==> src/rtl/top_pkg.sv <==
// rtl/top_pkg.sv - shared state type and default sizing for top_accumulator
//
// Purpose: common definitions imported by top_accumulator and cge_source.
//   state_t  : run-control FSM states (IDLE, RUN, DONE)
//   DEF_BITS : default operand width in bits
//   DEF_CGES : default number of operands summed per run
package top_pkg;

  typedef enum logic [1:0] {
    IDLE = 2'd0,
    RUN  = 2'd1,
    DONE = 2'd2
  } state_t;

  localparam int DEF_BITS = 32;
  localparam int DEF_CGES = 49;

endpackage

==> src/rtl/cge_source.sv <==
// rtl/cge_source.sv - operand generator: index counter, k+1 mapping, terminal flag
//
// Purpose: issues operand(k) = k+1 (truncated/zero-extended to BITS) for
// k = 0..CGES-1, one per clock while enabled. The operand is registered, so
// it is presented one cycle after the index that produced it.
// Ports:
//   clk     : clock, rising edge
//   rst     : asynchronous active-high reset
//   clear   : synchronous restart of the sequence at k = 0
//   enable  : advance one operand per clock
//   operand : registered operand value
//   valid   : operand holds a fresh value this cycle
//   last    : operand is operand(CGES-1)
module cge_source
  import top_pkg::*;
#(
  parameter int BITS = DEF_BITS,
  parameter int CGES = DEF_CGES
) (
  input  logic            clk,
  input  logic            rst,
  input  logic            clear,
  input  logic            enable,
  output logic [BITS-1:0] operand,
  output logic            valid,
  output logic            last
);

  // Index must be able to hold CGES itself, the "sequence exhausted" value.
  localparam int KW = $clog2(CGES + 1);
  localparam logic [KW-1:0] K_END  = KW'(CGES);
  localparam logic [KW-1:0] K_LAST = KW'(CGES - 1);

  logic [KW-1:0] k;
  logic [KW:0]   k_plus1;
  logic          adv;

  // Once all CGES operands are issued the counter parks at K_END, so a late
  // enable cycle cannot produce a spurious extra operand.
  assign adv     = enable && (k != K_END);
  assign k_plus1 = {1'b0, k} + {{KW{1'b0}}, 1'b1};

  always_ff @(posedge clk or posedge rst) begin
    if (rst) begin
      k       <= '0;
      operand <= '0;
      valid   <= 1'b0;
      last    <= 1'b0;
    end else if (clear) begin
      k     <= '0;
      valid <= 1'b0;
      last  <= 1'b0;
    end else begin
      valid <= adv;
      last  <= adv && (k == K_LAST);
      if (adv) begin
        operand <= BITS'(k_plus1);
        k       <= k_plus1[KW-1:0];
      end
    end
  end

endmodule

==> src/rtl/top_accumulator.sv <==
// rtl/top_accumulator.sv - run-controlled accumulator of the series 1..CGES
//
// Purpose: on a start request, sums CGES generated operands (one per clock)
// and loads the final sum into a result register, which holds until the
// next completed run or reset.
// Ports:
//   clk     : clock, rising edge
//   reset_n : asynchronous reset, ACTIVE HIGH despite the historical name
//   start   : run request, sampled only in IDLE
//   fin     : acknowledge, sampled only in DONE
//   result  : registered sum of the last completed run ($clog2(CGES)+BITS bits)
module top_accumulator
  import top_pkg::*;
#(
  parameter int BITS = DEF_BITS,
  parameter int CGES = DEF_CGES
) (
  input  logic                          clk,
  input  logic                          reset_n,
  input  logic                          start,
  input  logic                          fin,
  output logic [$clog2(CGES)+BITS-1:0]  result
);

  localparam int RW = $clog2(CGES) + BITS;

  state_t          state, state_nx;
  logic            src_clear, src_en;
  logic [BITS-1:0] op;
  logic            op_valid, op_last;
  logic [RW-1:0]   acc, acc_sum;
  logic            run_start, run_add, run_end;

  cge_source #(
    .BITS(BITS),
    .CGES(CGES)
  ) u_src (
    .clk    (clk),
    .rst    (reset_n),
    .clear  (src_clear),
    .enable (src_en),
    .operand(op),
    .valid  (op_valid),
    .last   (op_last)
  );

  always_ff @(posedge clk or posedge reset_n) begin
    if (reset_n) state <= IDLE;
    else         state <= state_nx;
  end

  always_comb begin
    state_nx  = state;
    src_clear = 1'b0;
    src_en    = 1'b0;
    case (state)
      IDLE: begin
        if (start) begin
          state_nx  = RUN;
          src_clear = 1'b1;
        end
      end
      RUN: begin
        src_en = 1'b1;
        if (op_valid && op_last) state_nx = DONE;
      end
      DONE: begin
        if (fin) state_nx = IDLE;
      end
      default: state_nx = IDLE;
    endcase
  end

  assign run_start = (state == IDLE) && start;
  assign run_add   = (state == RUN) && op_valid;
  assign run_end   = run_add && op_last;
  assign acc_sum   = acc + RW'(op);

  // result is written only with the completed sum, never a partial one.
  always_ff @(posedge clk or posedge reset_n) begin
    if (reset_n) begin
      acc    <= '0;
      result <= '0;
    end else begin
      if (run_start)    acc <= '0;
      else if (run_add) acc <= acc_sum;
      if (run_end) result <= acc_sum;
    end
  end

endmodule

==> config.mk <==
export PLATFORM = ihp-sg13g2
export DESIGN_NAME = top_accumulator
export DESIGN_NICKNAME = d
export VERILOG_FILES = /design/src/rtl/top_pkg.sv /design/src/rtl/cge_source.sv /design/src/rtl/top_accumulator.sv
export SDC_FILE = /design/constraint.sdc
export NUM_CORES = 1
export LEC_CHECK = 0
export BUFFER_PORTS_ARGS = -buffer_cell sg13g2_buf_2
export CAP_MARGIN = 20
export CORE_ASPECT_RATIO = 1.25
export CORE_UTILIZATION = 57
export CTS_CLUSTER_SIZE = 8
export DETAILED_ROUTE_END_ITERATION = 10
export PLACE_DENSITY = 0.78
export RECOVER_POWER = 50
export SYNTH_ARGS = -nofsm -noshare
export SYNTH_HDL_FRONTEND = slang
export SYNTH_SLANG_ARGS = --single-unit
==> constraint.sdc <==
create_clock -name clk -period 2.95 [get_ports clk]
set_input_delay 0 -clock clk [delete_from_list [all_inputs] [get_ports clk]]
set_output_delay 0 -clock clk [all_outputs]
set_load 0.005 [all_outputs]
==> results of run 1 <==
-- power breakdown --
| part | total (mW) | internal (mW) | switching (mW) |
|---|---|---|---|
| combinational | 1.31 | 0.537 | 0.770 |
| clock | 1.18 | 0.814 | 0.371 |
| sequential | 2.34 | 2.15 | 0.193 |
| total | 4.84 | 3.50 | 1.33 |
-- per-stage QoR --
stage,instance area [sq um],std cells,utilization
2_1_floorplan,9280,560,-
3_3_place_gp,9540,605,0.600
5_1_grt,10300,627,0.646
4_1_cts,10300,627,0.650
6_report,10300,627,0.646
3_5_place_dp,9540,605,0.600
-- layer usage --
metal,vias to the layer above,share of wire
Metal5,-,0.00085
Metal4,3,0.035
Metal3,108,0.36
Metal2,1866,0.60
Metal1,2145,-
-- synthesized netlist by cell type (16+ instances only) --
cell	number	area share
a21o_1	45	0.062
a21oi_1	16	0.016
and2_1	17	0.017
buf_1	29	0.023
dfrbpq_1	93	0.49
nand2_1	67	0.052
nand3_1	21	0.021
nand4_1	24	0.028
nor2_1	27	0.021
nor3_1	23	0.022
o21ai_1	63	0.062
xnor2_1	24	0.038
xor2_1	29	0.045
-- layout make-up --
| type | instances | area share |
|---|---|---|
| sequential | 93 | 0.443 |
| multi-input combinational | 405 | 0.405 |
| clock buffer | 17 | 0.0729 |
| timing repair buffer | 94 | 0.0687 |
| inverter | 15 | 0.00795 |
| clock inverter | 3 | 0.00159 |
-- worst reg2reg max path: stages (launching register included) --
cell	delay [ps]
dfrbpq_1	180
buf_1	160
xnor2_1	120
nor4_2	150
nand2b_2	100
a221oi_1	440
buf_1	270
nand4_1	240
a21o_1	170
a21o_1	110
-- what timing repair did --
| item | CTS | global route |
|---|---|---|
| endpoints found under the hold margin | 2 | 0 |
| hold buffers | 2 | 0 |
| resized for setup | 0 | 0 |
-- logic make-up after synthesis --
group / after synthesis / share of synthesized area
AO/OA/AOI/OAI: 135 / 0.154
AND/OR/NAND/NOR: 216 / 0.210
buffers and inverters: 62 / 0.0608
flip-flops: 93 / 0.491
multiplexers: 1 / 0.00195
XOR/XNOR: 53 / 0.0829
-- state kept, by name (all words and copies together), names as in the netlist --
register,count
u_src.operand,7
state,2
u_src.last,1
u_src.k,6
u_src.valid,1
acc,38
result,38
-- worst paths after layout --
check                                             from                      to  depth (start not counted)
max in group asynchronous                      reset_n  result[11]$_DFFE_PP0P_                          6
min in group clk                                   fin    state[1]$_DFFE_PP0P_                          3
worst min register to register  result[29]$_DFFE_PP0P_  result[29]$_DFFE_PP0P_                          2
worst max-delay path                acc[3]$_DFFE_PP0P_     acc[21]$_DFFE_PP0P_                          9
worst max register to register      acc[3]$_DFFE_PP0P_     acc[21]$_DFFE_PP0P_                          9
worst min-delay path                           reset_n  u_src.k[1]$_DFFE_PP0P_                          3
==> results.md, run 1 <==
- Syn Nets: 564
- Register area: 4560 sq um
- Die footprint: 26500 sq um
- Routing usage on Metal3: 0.108
- Crit path max-delay family: compound AO/OA/AOI/OAI gates
- Peak supply drop: 6.03 mV
- Hold Vio Cnt, Final: 0
- N_taps: 0
- 1st-iter DRT viols: 284
- Post-route clock period utilization: 0.694
- DR vias/cell: 6.57
- Overall routing resource usage: 0.0813
- Routed wire length: 15200 microns
- Synth Instances: 560
- Detail Route Antenna Nets: 0
- WHS: 138 ps
- Global-route wire length before repair: 24900 microns
- DR vias: 4122
- CP max stage cell: a221oi_1
- Synthesis-stage register bit count: 93
- Layout Nets: 630
- Most frequent cells in the layout: dfrbpq_1, buf_1, nand2_1, o21ai_1, a21o_1
- Crit Path Max Fanout: 8
- Power Density: 471 nW/um^2
- # fillers: 837
- Crit path buffers/inverters: 2
- WP data required: 3130 ps
- Metal2 WL: 9150 microns
- IO Pins: 42
- Metal4 Use GR: 0
- Crit Path Category: reg -> reg
- Final Critical Period: 2050 ps
- Failing checks: fanout limit
- Slew Limit Fails: 0
- Static Leak: 404 nW
- Commonest non-fill, non-tap cell in the layout: dfrbpq_1
- Slew HR: 0.762
- Setup TNS: 0 ps
- Core area: 15900 sq um
- CTS tree: done
- Clk Latency, worst-skew pair: 300 ps
- Drt pass-1 iters: 4
- Routed len/inst: 24.3 microns
- Pwr Total: 4.84 mW
- Die height: 178 microns
- Metal4 WL: 537 microns
- Metal3 routed WL: 5550 microns
- Synth cell types: 32
- Worst Path Arrival: 2230 ps
- Post-Syn Area: 9280 sq um
- Reg clk slew, reported paths: 30 ps
- Port bufs: 41
- HP Class: in -> async
- Clock Path Buffers: 2
- RSZ-0062 raised after global routing: false
- DIE WIDTH: 149 microns
- Syn_area_per_cell: 16.6 sq um
- Max-cap check violation count: 0
- Main flop type after synthesis: dfrbpq_1
- Sequential element share of the synthesized area: 0.491
- Vias in the first global route: 3916
- Ys Warns: 1
- Pre-CTS WS: 958 ps
- Setup ws final: 903 ps
- Initial antenna violation count: 0
- Share of layout cells above drive strength 1: 0.0383
- Most Used Layer, Global Route: Metal2
- Worst-margin pin slew: 597 ps
- Largest stage delay, worst path: 440 ps
- Setup bufs post-CTS: 0
- Initial Util: 0.584
- Overflow after GRT: 0
- CP Launch Type: register
- Placer Congestion: 0.453
- Num CTS Buffers: 17
- Fmax: 0.489 GHz
- # diodes: 0
- H-tree depth: 4
- Area of the multi-input gates: 4160 sq um
- Final setup violation count: 0
- CP cell instances: buf_1 > xnor2_1 > nor4_2 > nand2b_2 > a221oi_1 > buf_1 > nand4_1 > a21o_1 > a21o_1
- Root buffer cell: buf_8
- R2r setup slk: 900 ps
- Endpoint class of the critical path: register
- DRC errors left: 0
- Area Growth Syn to Fin: 10.7%
- FP Rows: 37
- Detailed-placement wirelength estimate: 11600 microns
- Clk_skew: 3.24 ps
- Status: finished, violations left
- Largest net degree at the start of global routing: 17
- Clk sinks: 93
- Max-fanout violation count: 1
- Global routing Metal2 resource utilization: 0.231
Power figures use the tool's default switching activity.
==> run 2: changes to the inputs <==
Clock period 2.95 ns to 2.15 ns, I/O delays scaled along.
==> run 2 against run 1 <==
  * The flow still finishes with violations (fanout limit)
  * Sequential share of layout area fell by 0.20 points
  * Wire length fell by 1.7%
  * Via count did not move
  * Clock skew is 1.9 ps higher
  * Clock-buffer cell count stayed put
  * Design area up 0.44%
  * Flip-flop and latch count unchanged
  * Largest cell class unchanged
  * Largest power group unchanged
==> results.md, run 2 (synthesis gave the netlist of run 1 again) <==
- 1st-iter DRT viols: 191 (-33%)
- Overall routing resource usage: 0.0802 (-0.00110)
- Slew HR: 0.809 (+0.0469)
- Setup TNS: 0 ps (unchanged)
- Vias in the first global route: 4004 (+2.2%)
- Max-fanout violation count: 1 (unchanged)
- CP cell instances: a21o_1 > a221oi_1 > nand2b_2 > a221oi_1 > buf_2 > nand4_1 > a21o_1 > a21o_1
- Worst-margin pin slew: 479 ps (-118 ps)
- Drt pass-1 iters: 4 (unchanged)
- CP max stage cell: a221oi_1
- Hold Vio Cnt, Final: 0 (unchanged)
- Crit Path Max Fanout: 8 (unchanged)
- Final Critical Period: 1970 ps (-75.9 ps)
- Detail Route Antenna Nets: 0 (unchanged)
- Global routing Metal2 resource utilization: 0.222 (-0.00895)
- Max-cap check violation count: 0 (unchanged)
- # diodes: 0 (unchanged)
- Crit path max-delay family: compound AO/OA/AOI/OAI gates
- Largest net degree at the start of global routing: 17 (unchanged)
- Root buffer cell: buf_8
- DRC errors left: 0 (unchanged)
- Setup bufs post-CTS: 0 (unchanged)
- Post-CTS Hold Buffers: 2 (unchanged)
- Placer Congestion: 0.451 (-0.38%)
- RSZ-0062 raised after global routing: false
- Largest stage delay, worst path: 430 ps (about the same)
- Die footprint: 26500 sq um (unchanged)
- WP data required: 2330 ps (-800 ps)
- Routed len/inst: 23.7 microns (-2.6%)
- Endpoint class of the critical path: register
- WHS: 55.4 ps (-82.9 ps)
- Clock power share: 0.246 (about the same)
- Global-route wire length before repair: 24700 microns (-0.78%)
- DR vias/cell: 6.51 (-0.95%)
- Static Leak: 412 nW (+2.0%)
- NetSw: 1.82 mW (+36%)
- Seq pwr share: 0.485 (about the same)
- Switching share of power: 0.274 (-0.00147)
- Area Growth Syn to Fin: 11.1%
- IO Pins: 42 (unchanged)
- Design internal power: 4.81 mW (+37%)
- CP Launch Type: register
- Power Density: 643 nW/um^2 (+37%)
- Pre-CTS WS: 207 ps (-751 ps)
- Clk_skew: 5.19 ps (+1.94 ps)
- DIE WIDTH: 149 microns (unchanged)
- Clk sinks: 93 (unchanged)
- Detailed-placement wirelength estimate: 11400 microns (-1.4%)
- CTS tree: done
- Routed wire length: 15000 microns (-1.7%)
- FP Rows: 37 (unchanged)
- Share of layout cells above drive strength 1: 0.0395 (+0.00122)
- Worst Path Arrival: 2150 ps (-80 ps)
- Layout Nets: 636 (+0.95%)
- Routing usage on Metal3: 0.107 (-0.000135)
- Die height: 178 microns (unchanged)
- Most Used Layer, Global Route: Metal2
- Reg clk slew, reported paths: 30 ps (about the same)
- Logic pwr share: 0.269 (about the same)
- Slew Limit Fails: 0 (unchanged)
- Clock Path Buffers: 2 (unchanged)
- H-tree depth: 4 (unchanged)
- Largest regs: acc x38, result x38, u_src.operand x7
- Port bufs: 41 (unchanged)
- Overflow after GRT: 0 (unchanged)
- Commonest non-fill, non-tap cell in the layout: buf_1
- Status: finished, violations left
- Initial antenna violation count: 0 (unchanged)
- DR vias: 4122 (unchanged)
- Final setup violation count: 0 (unchanged)
- Clk Latency, worst-skew pair: 300 ps (about the same)
- Cts repair resizes: 0 (unchanged)
- Post-route clock period utilization: 0.917 (+0.223)
- N_taps: 0 (unchanged)
- Setup ws final: 179 ps (-724 ps)
- Most frequent CP cell: a21o_1
- Most frequent cells in the layout: buf_1, dfrbpq_1, nand2_1, o21ai_1, a21o_1
- HP Class: in -> async
- Fmax: 0.507 GHz (+3.8%)
- Num CTS Buffers: 17 (unchanged)
- Core area: 15900 sq um (unchanged)
- Initial Util: 0.584 (unchanged)
- Crit Path Category: reg -> reg
- Failing checks: fanout limit
- Pwr Total: 6.63 mW (+37%)
- Metal4 Use GR: 0.00413 (+0.00413)
- Peak supply drop: 11.1 mV (+84%)
- Crit path buffers/inverters: 1 (-1)
- # fillers: 797 (-4.8%)
-- run 2: cell count changes in the layout (fill, tap and decap cells not counted), sizes merged --
cell,change
buf,+6
-- run 2: power by group through the flow --
stage,Clock [mW],Sequential [mW],Combinational [mW]
after floorplan,0,3.12,1.55
after global placement,0,3.22,1.76
after detailed placement,0,3.24,1.81
after CTS,1.66,3.22,1.83
after global routing,1.72,3.26,2.00
final,1.63,3.22,1.79
-- run 2: through the flow --
stage          cells   util  area (sq um)
3_5_place_dp     611  0.604          9610
2_1_floorplan    560      -          9280
3_3_place_gp     611  0.604          9610
5_1_grt          633  0.649         10300
6_report         633  0.649         10300
4_1_cts          633  0.654         10400
-- run 2: final timing paths --
path | cells after the start | slack [ps] | endpoint | start
max in group asynchronous | 5 | 1340 | acc[21]$_DFFE_PP0P_ | reset_n
worst min-delay path | 2 | 60 | u_src.k[0]$_DFFE_PP0P_ | reset_n
min in group clk | 3 | 210 | state[1]$_DFFE_PP0P_ | fin
worst max-delay path | 8 | 180 | acc[21]$_DFFE_PP0P_ | u_src.operand[0]$_DFFE_PP0P_
worst min register to register | 2 | 280 | result[22]$_DFFE_PP0P_ | result[22]$_DFFE_PP0P_
worst max register to register | 8 | 180 | acc[21]$_DFFE_PP0P_ | u_src.operand[0]$_DFFE_PP0P_
-- run 2: worst reg2reg max path: stages (launching register included) --
cell and delay, ps:
dfrbpq_1 260, a21o_1 160, a221oi_1 100, nand2b_2 160
a221oi_1 430, buf_2 240, nand4_1 210, a21o_1 170
a21o_1 120
-- run 2: metal layers --
metal   part of all wire  routed length (microns)  vias up
Metal1                 -                        -     2157
Metal2              0.57                     8530     1851
Metal3              0.37                     5610      114
Metal4             0.056                      844        0
Metal5                 0                        0        -
-- run 2: layout make-up --
cell class	count	area (sq um)	share of cell area
Clock inverter	3	16.3	0.00158
Clock buffer	17	749	0.0726
Inverter	15	81.6	0.00791
Timing Repair Buffer	100	751	0.0728
Sequential cell	93	4560	0.442
Multi-Input combinational cell	405	4160	0.404
